===== config.mk =====
export PLATFORM = ihp-sg13g2
export DESIGN_NAME = exec_mem_skid_reg
export DESIGN_NICKNAME = d
export VERILOG_FILES = /design/src/rtl/exec_mem_pkg.sv /design/src/rtl/exec_mem_skid_reg.sv
export SDC_FILE = /design/constraint.sdc
export NUM_CORES = 1
export LEC_CHECK = 0
export ABC_AREA = 1
export BUFFER_PORTS_ARGS = -buffer_cell sg13g2_buf_2
export CAP_MARGIN = 20
export CELL_PAD_IN_SITES_DETAIL_PLACEMENT = 1
export CELL_PAD_IN_SITES_GLOBAL_PLACEMENT = 1
export CORE_MARGIN = 18
export CORE_UTILIZATION = 47
export DETAILED_ROUTE_END_ITERATION = 16
export GPL_ROUTABILITY_DRIVEN = 0
export GPL_TIMING_DRIVEN = 1
export PLACE_DENSITY = 0.89
export SYNTH_ARGS = -nofsm -noshare
export SYNTH_HDL_FRONTEND = slang
export SYNTH_SLANG_ARGS = --single-unit

===== constraint.sdc =====
create_clock -name clk -period 1.72 [get_ports clk]
set_input_delay 0.172 -clock clk [delete_from_list [all_inputs] [get_ports clk]]
set_output_delay 0.172 -clock clk [all_outputs]
set_load 0.02 [all_outputs]

===== src/rtl/exec_mem_pkg.sv =====
`default_nettype none
// ============================================================================
// Module      : exec_mem_pkg
// Description : Shared types for the execute -> memory pipeline register.
//               Payload layout, its width, and the buffer occupancy states.
// Revision    : 1.0 - initial release
// ============================================================================
package exec_mem_pkg;

    // Everything the memory stage needs from one executed instruction
    typedef struct packed {
        logic [31:0] alu_result;
        logic [31:0] write_data;
        logic [31:0] pc_p1;
        logic [3:0]  rd;
        logic        regWrite;
        logic        memWrite;
        logic [1:0]  resultSrc;
    } em_payload_t;

    localparam int EM_PAYLOAD_W = 104;

    // Encoding is {skid_valid, main_valid} so each bit is a direct valid flag
    typedef enum logic [1:0] {
        EMPTY = 2'b00,
        ONE   = 2'b01,
        TWO   = 2'b11
    } em_state_t;

endpackage : exec_mem_pkg
`default_nettype wire


===== src/rtl/exec_mem_skid_reg.sv =====
`default_nettype none
// ============================================================================
// Module      : exec_mem_skid_reg
// Description : Two-entry elastic (skid) register between execute and memory.
//               Registered in_ready breaks the combinational ready path from
//               the memory stage; flush squashes both entries.
// Revision    : 1.0 - initial release
// ============================================================================
module exec_mem_skid_reg
    import exec_mem_pkg::*;
(
    input  logic        clk,
    input  logic        reset,
    input  logic        flush,
    // Execute side
    input  logic        in_valid,
    output logic        in_ready,
    input  logic [31:0] alu_result_in,
    input  logic [31:0] write_data_in,
    input  logic [31:0] pc_p1_in,
    input  logic [3:0]  rd_in,
    input  logic        regWrite_in,
    input  logic        memWrite_in,
    input  logic [1:0]  resultSrc_in,
    // Memory side
    output logic        out_valid,
    input  logic        out_ready,
    output logic [31:0] alu_result_out,
    output logic [31:0] write_data_out,
    output logic [31:0] pc_p1_out,
    output logic [3:0]  rd_out,
    output logic [1:0]  resultSrc_out,
    output logic        regWrite_out,
    output logic        memWrite_out
);

    em_state_t   r_state;
    logic        r_in_ready;
    em_payload_t r_main;
    em_payload_t r_skid;

    em_state_t   w_nxt_state;
    em_payload_t w_in_pl;
    logic [1:0]  w_state_bits;
    logic        w_main_vld;
    logic        w_skid_vld;
    logic        w_in_xfer;
    logic        w_out_xfer;

    // Valid flags are the raw state flop bits, so out_valid is a flop output
    assign w_state_bits = r_state;
    assign w_main_vld   = w_state_bits[0];
    assign w_skid_vld   = w_state_bits[1];

    assign w_in_xfer  = in_valid & r_in_ready;
    assign w_out_xfer = w_main_vld & out_ready;

    assign w_in_pl = '{
        alu_result: alu_result_in,
        write_data: write_data_in,
        pc_p1:      pc_p1_in,
        rd:         rd_in,
        regWrite:   regWrite_in,
        memWrite:   memWrite_in,
        resultSrc:  resultSrc_in
    };

    // Occupancy transition; flush overrides any transfer
    always_comb begin
        w_nxt_state = r_state;
        case (r_state)
            EMPTY: if (w_in_xfer) w_nxt_state = ONE;
            ONE: begin
                if (w_in_xfer && !w_out_xfer)      w_nxt_state = TWO;
                else if (!w_in_xfer && w_out_xfer) w_nxt_state = EMPTY;
                else                               w_nxt_state = ONE;
            end
            TWO:     if (w_out_xfer) w_nxt_state = ONE;
            default: w_nxt_state = EMPTY;
        endcase
        if (flush) w_nxt_state = EMPTY;
    end

    // State and registered ready: ready drops only when both entries will be full
    always_ff @(posedge clk or negedge reset) begin
        if (!reset) begin
            r_state    <= EMPTY;
            r_in_ready <= 1'b1;
        end else begin
            r_state    <= w_nxt_state;
            r_in_ready <= (w_nxt_state != TWO);
        end
    end

    // Payload movement; a word accepted during a flush is simply not captured
    always_ff @(posedge clk or negedge reset) begin
        if (!reset) begin
            r_main <= '0;
            r_skid <= '0;
        end else if (!flush) begin
            if (w_out_xfer && w_skid_vld) begin
                r_main <= r_skid;
            end else if (w_in_xfer && (!w_main_vld || w_out_xfer)) begin
                r_main <= w_in_pl;
            end else if (w_in_xfer) begin
                r_skid <= w_in_pl;
            end
        end
    end

    assign in_ready       = r_in_ready;
    assign out_valid      = w_main_vld;
    assign alu_result_out = r_main.alu_result;
    assign write_data_out = r_main.write_data;
    assign pc_p1_out      = r_main.pc_p1;
    assign rd_out         = r_main.rd;
    assign resultSrc_out  = r_main.resultSrc;
    // Stale or squashed head contents must never cause an architectural write
    assign regWrite_out   = r_main.regWrite & w_main_vld;
    assign memWrite_out   = r_main.memWrite & w_main_vld;

endmodule : exec_mem_skid_reg
`default_nettype wire


# Word level (Yosys, flattened, before mapping)
# Cells that the tools add are included.
[op_classes] add_sub_neg=0 mul=0 div_mod_pow=0 order_cmp=0 n_eq_ne=3 shifts=0 muxes=8 bitwise=7 n_reduce_logical=12
[op_table] operator="104-bit two-way mux" count=2
[op_table] operator="2-bit two-way mux" count=4
[op_table] operator="2-bit one-hot mux with 3 select lines" count=1
[op_table] operator="1-bit bitwise AND" count=4
[op_table] operator="1-bit logical AND" count=4
[op_table] operator="4-bit AND reduction" count=1
[op_table] operator="1-bit zero test" count=3
[op_table] operator="1-bit NOT" count=3
[op_table] operator="2-bit by 1-bit equality test with 1-bit output (second input constant)" count=1
[op_table] operator="2-bit equality test (second input constant)" count=1
[op_table] operator="2-bit zero test" count=1
[op_table] operator="2-bit != test (second input constant)" count=1
[op_table] operator="2-bit AND reduction" count=1
[op_table] operator="2-bit nonzero test" count=1
[op_table] operator="1-bit logical OR" count=1
[op_table] operator="1-bit two-way mux" count=1
[word_totals] regBits=211 latchBits=0 ram_bits=0 romBits=0 inputBits=109 output_inout_bits=106 elab_cells=46 memories=0

# Logic depth before layout (Yosys ltp)
# Gate-level depths: netlist (run 1).
[logic_depth] depth_word=8 ltp_mapped=9 depth_no_buf=6

# Worst setup path after synthesis (run 1)
# Ideal clock, no wire load.
[synth_timing] path_type="register -> register" start="register r_state[0]" end="register r_main, in the netlist alu_result_out[0]" setup_time_ns=0.119 arrival_time_ns=0.871 required_ns=1.601 slack_ns=0.731 stages_incl_launch_ff=10 n_path_buf=4 synth_period_minus_slack_ns=0.989 cell_sequence="dfrbpq_1 > nand3_1 > buf_4 > nand2_1 > nand2b_2 > buf_4 > buf_16 > buf_16 > nand2_2 > nand2_1"
[synth_via] elab_chain_len=5 elab_cells_between_ends=8 cone_classes="mux: 1; bitwise: 1; reduce/logical: 6"
[synth_lines] item="start: declaration" line="exec_mem_skid_reg.sv:37" source="em_state_t r_state;"
[synth_lines] item="start signal: assignment" line="exec_mem_skid_reg.sv:90" source="r_state <= w_nxt_state;"
[synth_lines] item="1-bit bitwise AND or 1-bit zero test (tied branches)" line="exec_mem_skid_reg.sv:56, exec_mem_skid_reg.sv:103"
[synth_lines] item="1-bit logical OR" line="exec_mem_skid_reg.sv:103" source="end else if (w_in_xfer && (!w_main_vld || w_out_xfer)) begin"
[synth_lines] item="1-bit logical AND" line="exec_mem_skid_reg.sv:103"
[synth_lines] item="2-bit nonzero test (no source line)"
[synth_lines] item="2-bit AND reduction (no source line)"
[synth_lines] item="end signal: assignment" line="exec_mem_skid_reg.sv:102" source="r_main <= r_skid;"
[synth_lines] item="end signal: assignment" line="exec_mem_skid_reg.sv:104" source="r_main <= w_in_pl;"
[synth_lines] item="end: declaration" line="exec_mem_skid_reg.sv:39" source="em_payload_t r_main;"
# Several ways; a longest one is shown, not always the timed one.
# A chain may end at the register's enable or synchronous reset.

# Worst setup path in the final report (run 1)
[layout_timing] start="register r_state[0]" end="register r_main, in the netlist write_data_out[9]"
# Same word-level chain as after synthesis.

==> results of run 1 <==
==> tightest hold or removal path, stage by stage <==
cell and delay (ps):
buf_2 60, inv_1 30, o21ai_1 50
==> power breakdown <==
part	switching, mW	internal, mW
clock network	1.44	2.65
logic	0.923	0.646
registers	0.358	7.86
==> metrics by stage <==
step	worst slack [ps]	hold slack [ps]
floorplan	731	225
global placement	364	277
detailed placement	269	281
CTS	224	22.0
global route	76.7	30.3
finish	251	47.4
==> state kept, by name, summed over array words and instances (netlist names), 2 cells and up <==
register / cells
resultSrc_out: 2
write_data_out: 32
rd_out: 4
r_state: 2
r_skid: 104
pc_p1_out: 32
alu_result_out: 32
r_main: 2
==> placed cells by master (no fill, tap or decap), drive strengths merged <==
cell type / instances
buf: 409
nand2b: 4
nand3: 1
a21oi: 2
o21ai: 104
nor2b: 1
nand2: 734
and2: 1
dfrbpq: 211
inv: 108
dlygate4sd3: 1
nor2: 3
==> synth_stat cells <==
library cell	instances	share of area
a21oi_1	1	0.00046
a21oi_2	1	0.00074
and2_1	1	0.00046
buf_1	106	0.039
buf_16	8	0.018
buf_2	13	0.0060
buf_4	19	0.014
buf_8	27	0.032
dfrbpq_1	211	0.52
inv_1	106	0.029
inv_2	2	0.00074
nand2_1	672	0.25
nand2_2	62	0.034
nand2b_1	2	0.00092
nand2b_2	2	0.0015
nand3_1	1	0.00046
nor2_1	2	0.00074
nor2_2	1	0.00055
nor2b_1	1	0.00046
o21ai_1	104	0.048
==> area by class of cell <==
class | count | area, um^2
Clock buffer | 34 | 1430
Fill cell | 2868 | 18700
Inverter | 108 | 591
Multi-Input combinational cell | 850 | 6620
Sequential cell | 211 | 10300
Timing Repair Buffer | 376 | 3290
==> kinds of logic (layout without fill, tap and decap cells) <==
kind of cell    count (synthesis)  in the layout  synth area share
flops                         211            211             0.524
compound gates                106            106            0.0491
simple gates                  744            744             0.287
buf+inv                       281            518             0.140
==> layer usage <==
metal	global-route usage	up-vias	share of wire
Metal1	-	4578	-
Metal2	0.245	3952	0.56
Metal3	0.148	65	0.43
Metal4	0	0	0.0085
Metal5	0	-	0
==> how the worst max path moves through the flow <==
| stage | start | to | slack, ps | cells past startpoint |
|---|---|---|---|---|
| 2_1_floorplan | r_state[0]$_DFF_PN0_ | alu_result_out[0]$_DFFE_PN0P_ | 730 | 9 |
| 3_3_place_gp | out_ready | write_data_out[8]$_DFFE_PN0P_ | 360 | 10 |
| 3_5_place_dp | r_state[0]$_DFF_PN0_ | write_data_out[9]$_DFFE_PN0P_ | 270 | 9 |
| 5_1_grt | r_state[0]$_DFF_PN0_ | write_data_out[9]$_DFFE_PN0P_ | 80 | 9 |
| 6_report | r_state[0]$_DFF_PN0_ | write_data_out[9]$_DFFE_PN0P_ | 250 | 9 |
| 4_1_cts | r_state[0]$_DFF_PN0_ | write_data_out[9]$_DFFE_PN0P_ | 220 | 9 |
==> timing repair <==
item / 4_1_cts / 5_1_grt
setup endpoints to repair: 0 / 0
endpoints found under the hold margin: 1 / 0
hold buffers: 1 / 0
==> summary.txt, run 1 <==
status: finished, final reports clean
RSZ-0062 raised after global routing: false
Worst-path clk slew: 30 ps
hold crit path type: in -> reg
max-fanout violation count: 0
GRT Overall Usage: 0.0957
Synth Net Count: 1451
Reg2Reg Launch Point: r_state[0]$_DFF_PN0_
CTS tree: done
Core Rows: 53
grt total ovfl: 0
Core Footprint: 41000 um^2
hpwl dp: 32800 um
Max Buffers Root-to-Sink: 3
Area after DPL: 20800 um^2
area of the die: 58000 um^2
Yosys reg bits: 211
Post-Synthesis Cell Area: 19700 um^2
# setup viols final: 0
Final Skew: 11.4 ps
Die Height: 241 um
synth unique cells: 20
Post-CTS Setup Bufs: 0
I/O pins: 215
final cycle utilization of the critical path: 0.854
WHS Endpoint: r_skid[24]$_DFFE_PN0P_
post-synthesis sequential area ratio: 0.524
global-route wire length before repair: 66000 um
Pins Over Slew Limit: 0
Register-to-Register Path Depth: 9
max-cap violations: 0
total power draw: 13.9 mW
clk sinks: 211
worst r2r dst: write_data_out[9]$_DFFE_PN0P_
fraction of layout cells with a size suffix above 1: 0.216
via count: 8595
Final Util: 0.544
1st-iter DRT viols: 356
Hold Path Depth: 3
Worst setup EP type: register
Total Nets Final: 1688
Clock Tree Root: buf_8
vias in the first global route: 9432
antenna diode count: 0
residual DRC count: 0
Metal3 WL: 18300 um
number of detailed-route iterations in the first pass: 4
critical setup path kind: reg -> reg
Syn Area/Cell: 14.7 um^2
num tapcells: 0
cell count after synthesis: 1342
setup_tns: 0 ps
worst slew pin tran: 336 ps
Tmin final: 1470 ps
CTS-repair resized insts: 0
vias per cell: 5.44
Worst VDD drop: 12.5 mV
final hold vios: 0
Final Instance Area: 22300 um^2
Largest stage delay, worst path: 260 ps
Static Leakage: 1140 nW
CTS buffer count: 32
initial core utilization: 0.481
clock latency on the worst-skew pair: 310 ps
Critical Path Start Type: register
Antenna Nets Post-Route: 0
crit path cell chain: nand3_1 > buf_1 > buf_1 > buf_1 > buf_1 > nand2_1 > nand2_1 > nand2_1 > nand2_1
largest net degree at the start of global routing: 9
H-Tree Depth: 2
Max Clk Rate: 0.681 GHz
R2R setup slack: 250 ps
CP max stage cell: nand3_1
total number of yosys warnings: 1
Worst EP arrival: 1640 ps
Req. time, crit path: 1890 ps
family with the most delay on the worst path: buffers and inverters
Buf+Inv Stages, Crit Path: 4
P per Cell Area: 623 nW/um^2
peak fanout along the critical path: 8
Metal4 WL post-DR: 360 um
WL Metal2: 23600 um
WL/cell: 26.7 um
port bufs: 214
drt total wl: 42200 um
initial antenna violation count: 0
dpl cells: 1544
die width: 241 um
Hold Crit Start: pc_p1_in[16]
Layout area overhead: 13.0%
slew margin rel.: 0.866
Cell Count, Final, Fillers Out: 1579
Power figures use the tool's default switching activity.
==> inputs of run 2 (changes only) <==
- CAP_MARGIN: 20 -> unset
- CTS_BUF_LIST: unset -> sg13g2_buf_4 sg13g2_buf_8 sg13g2_buf_16
- clock period: 1.72 -> 1.9 ns (I/O delays scaled with it)
==> run 2 against run 1 <==
Compared with the run above: clock power fell by 9.3%; die area is the same; register-to-register slack better by 140 ps; wire length shrank 0.57%; critical endpoint is now alu_result_out[12]$_DFFE_PN0P_.
==> summary.txt, run 2 (synthesized netlist as in run 1, its figures left out) <==
RSZ-0062 raised after global routing: false
max-cap violations: 0
Worst VDD drop: 17.1 mV
num tapcells: 0
Final Skew: 12.7 ps
# setup viols final: 0
Post-CTS Setup Bufs: 0
global-route wire length before repair: 65500 um
initial antenna violation count: 0
CTS-repair resized insts: 0
port bufs: 214
Worst-path clk slew: 30 ps
final hold vios: 0
Max Clk Rate: 0.663 GHz
residual DRC count: 0
max FFs per register: 104
die width: 241 um
Die Height: 241 um
slew margin rel.: 0.872
worst setup margin: 391 ps
Worst setup EP type: register
drt total wl: 42000 um
area of the die: 58000 um^2
clock latency on the worst-skew pair: 310 ps
worst slew pin tran: 321 ps
worst slack, placed: 410 ps
Layout area overhead: 12.0%
Antenna Nets Post-Route: 0
Pins Over Slew Limit: 0
Core Rows: 53
vias in the first global route: 9424
number of detailed-route iterations in the first pass: 4
Total Nets Final: 1679
total power draw: 12.6 mW
H-Tree Depth: 2
largest register by flop count: r_skid
clk sinks: 211
cts hold-fix bufs: 0
commonest cells after routing, fill and taps aside: nand2_1 (672), buf_2 (225), dfrbpq_1 (211)
Critical Path Start Type: register
Fin Hold WS: 34.5 ps
Static Leakage: 1140 nW
grt total ovfl: 0
final cycle utilization of the critical path: 0.794
via count: 8620
setup_tns: 0 ps
Clock Tree Root: buf_8
WL/cell: 26.7 um
Core Footprint: 41000 um^2
critical setup path kind: reg -> reg
initial core utilization: 0.481
antenna diode count: 0
I/O pins: 215
fraction of layout cells with a size suffix above 1: 0.210
hpwl dp: 32900 um
P per Cell Area: 569 nW/um^2
CTS buffer count: 32
CTS tree: done
commonest non-fill, non-tap cell in the layout: nand2_1
vias per cell: 5.49
max-fanout violation count: 0
Req. time, crit path: 2080 ps
Max Buffers Root-to-Sink: 3
Worst EP arrival: 1690 ps
GRT Overall Usage: 0.0957
status: finished, final reports clean
largest net degree at the start of global routing: 9
hold crit path type: in -> reg
1st-iter DRT viols: 411
Tmin final: 1510 ps
Final Util: 0.539
peak fanout along the critical path: 8
==> run 2: stage by stage <==
stage                     cells  instance area [um^2]
after global placement     1536                 20600
after floorplan            1342                 19700
after CTS                  1570                 22100
final                      1570                 22100
after global routing       1570                 22100
after detailed placement   1536                 20600
==> run 2: critical path: stages, from the launching register on <==
cell      delay (ps)
dfrbpq_1         240
nand3_1          220
buf_1            210
buf_1            170
buf_1            160
buf_1            180
nand2_1           70
nand2_1           70
nand2_1           40
nand2_1           50
==> run 2: layer usage <==
| metal | wire length (um) | track usage |
|---|---|---|
| Metal2 | 22800 | 0.239 |
| Metal3 | 18600 | 0.152 |
| Metal4 | 518 | 0.00113 |
| Metal5 | 0 | 0 |
==> run 2: worst paths after layout <==
path | cells past startpoint | end | slack, ps | startpoint
max in group asynchronous | 4 | r_skid[97]$_DFFE_PN0P_ | 1000 | reset
max reg2reg | 9 | alu_result_out[12]$_DFFE_PN0P_ | 390 | r_state[0]$_DFF_PN0_
max | 9 | alu_result_out[12]$_DFFE_PN0P_ | 390 | r_state[0]$_DFF_PN0_
min | 2 | r_state[0]$_DFF_PN0_ | 30 | flush
min reg2reg | 2 | pc_p1_out[16]$_DFFE_PN0P_ | 290 | pc_p1_out[16]$_DFFE_PN0P_
min in group asynchronous | 2 | write_data_out[27]$_DFFE_PN0P_ | 260 | reset
==> run 2: cell type report <==
| cell class | count | area [um^2] |
|---|---|---|
| clock buffers | 34 | 1430 |
| fillers | 2897 | 18900 |
| inverters | 108 | 591 |
| multi-input cells | 850 | 6620 |
| flip-flops and latches | 211 | 10300 |
| repair buffers | 367 | 3100 |
==> run 2: power by group <==
group          internal [mW]  total [mW]  switching (mW)
Clock                   2.40        3.71            1.31
Sequential              7.12        7.45           0.332
Combinational          0.570        1.40           0.825
Total                   10.1        12.6            2.47
==> inputs of run 3 (changes only) <==
- CORE_UTILIZATION: 47 -> 40
- PLACE_DENSITY: 0.89 -> 0.81
- clock period: 1.9 -> 1.22 ns (I/O delays scaled with it)
==> run 3 against run 2 <==
Compared with the run above: wire length grew 3.7%; sequential share of layout area fell by 3.2 points; non-clock buffer count is 87 higher; flip-flop and latch count did not move; worst hold slack worse by 20 ps; register-to-register slack got worse by 320 ps; maximum frequency up 31%; combinational power increased by 68%; critical path type unchanged.
==> summary.txt, run 3 (synthesized netlist as in run 1, its figures left out) <==
status: finished, final reports clean
WL/cell: 26.3 um
clock latency on the worst-skew pair: 310 ps
worst slew pin tran: 236 ps
via count: 8922
Worst-path clk slew: 30 ps
Tmin final: 1150 ps
switching share of total power: 0.196
grt total ovfl: 0
residual DRC count: 0
area of the die: 66600 um^2
CTS tree: done
Layout area overhead: 20.3%
number of detailed-route iterations in the first pass: 4
port bufs: 214
largest net degree at the start of global routing: 9
largest register by flop count: r_skid
setup_tns: 0 ps
Die Height: 258 um
antenna diode count: 0
max FFs per register: 104
peak fanout along the critical path: 5
fraction of layout cells with a size suffix above 1: 0.238
GRT Overall Usage: 0.0849
initial core utilization: 0.406
H-Tree Depth: 2
Clock Tree Root: buf_8
Final Skew: 13.1 ps
clk sinks: 211
max-cap violations: 0
final hold vios: 0
family with the most delay on the worst path: buffers and inverters
Final Util: 0.489
Pins Over Slew Limit: 0
P_sw: 3.86 mW
hpwl dp: 33800 um
global-route wire length before repair: 67400 um
Worst setup EP type: register
commonest cells after routing, fill and taps aside: nand2_1 (672), buf_2 (261), dfrbpq_1 (211)
Internal Pwr Total: 15.9 mW
P per Cell Area: 832 nW/um^2
num tapcells: 0
slew margin rel.: 0.906
Combinational Power Share: 0.119
initial antenna violation count: 0
Critical Path Start Type: register
Largest stage delay, worst path: 220 ps
CTS buffer count: 32
Buf+Inv Stages, Crit Path: 3
drt total wl: 43500 um
Total Nets Final: 1766
max-fanout violation count: 0
Antenna Nets Post-Route: 0
crit path cell chain: nand2_2 > nand2b_1 > nand2b_2 > buf_4 > buf_2 > buf_1 > nand2_2 > nand2_1
clock network power share: 0.293
I/O pins: 215
die width: 258 um
Worst VDD drop: 41.9 mV
Core Footprint: 48500 um^2
vias in the first global route: 9900
Static Leakage: 1550 nW
# setup viols final: 0
Core Rows: 58
hold crit path type: in -> reg
Max Clk Rate: 0.869 GHz
Seq pwr share: 0.588
CP max stage cell: dfrbpq_1
Max Buffers Root-to-Sink: 3
1st-iter DRT viols: 349
commonest non-fill, non-tap cell in the layout: nand2_1
final cycle utilization of the critical path: 0.943
vias per cell: 5.38
Fillers: 3386
critical path's most frequent cell: nand2_2
Worst EP arrival: 1330 ps
Req. time, crit path: 1400 ps
critical setup path kind: reg -> reg
-- run 3: what timing repair did --
item | CTS | global route
setup endpoints to repair | 11 | 82
hold buffers | 60 | 4
endpoints found under the hold margin | 60 | 4
gates resized for setup | 1 | 16
pin swaps | 1 | 0
setup buffers | 1 | 2
-- run 3: per-stage QoR --
stage / worst slack, ps / hold slack (ps) / std cells / power [mW] / instance area (um^2)
after global routing: -3.62 / 0.0934 / 1657 / 20.4 / 23700
after floorplan: 231 / 175 / 1342 / 13.0 / 19700
after CTS: 1.43 / 0.106 / 1651 / 19.8 / 23600
final: 69.9 / 14.8 / 1657 / 19.7 / 23700
after global placement: 70.1 / 268 / 1555 / 13.8 / 21100
after detailed placement: -34.1 / 266 / 1556 / 13.9 / 21100
-- run 3: final cells by class --
cell class | count | area, um^2 | share of cell area
Sequential cell | 211 | 10300 | 0.436
Multi-Input combinational cell | 850 | 6620 | 0.279
Timing Repair Buffer | 454 | 4720 | 0.199
Clock buffer | 34 | 1430 | 0.0605
Inverter | 108 | 591 | 0.0250
-- run 3: worst min-delay path, stage by stage --
cell     delay (ps)
buf_2            70
inv_1            30
o21ai_1          60
-- run 3: worst paths after layout --
check / start / to / slack [ps] / cells after the start
max in group asynchronous: reset / write_data_out[23]$_DFFE_PN0P_ / 600 / 4
worst min-delay path: write_data_in[0] / r_skid[40]$_DFFE_PN0P_ / 10 / 3
worst max register to register: r_state[0]$_DFF_PN0_ / write_data_out[23]$_DFFE_PN0P_ / 70 / 8
worst min register to register: r_skid[54]$_DFFE_PN0P_ / r_skid[54]$_DFFE_PN0P_ / 290 / 2
worst max-delay path: r_state[0]$_DFF_PN0_ / write_data_out[23]$_DFFE_PN0P_ / 70 / 8
min in group asynchronous: reset / alu_result_out[22]$_DFFE_PN0P_ / 40 / 1
-- run 3: power groups by stage --
stage	Clock [mW]	Combinational, mW	Sequential [mW]
after floorplan	0	1.53	11.5
after global placement	0	2.14	11.6
after detailed placement	0	2.23	11.6
after CTS	5.83	2.36	11.6
after global routing	6.08	2.62	11.7
final	5.78	2.35	11.6
-- run 3: routing by layer --
metal   routed length (um)  track usage
Metal3               19900        0.140
Metal5                   0            0
Metal2               23300        0.205
Metal4                 299    0.0000652
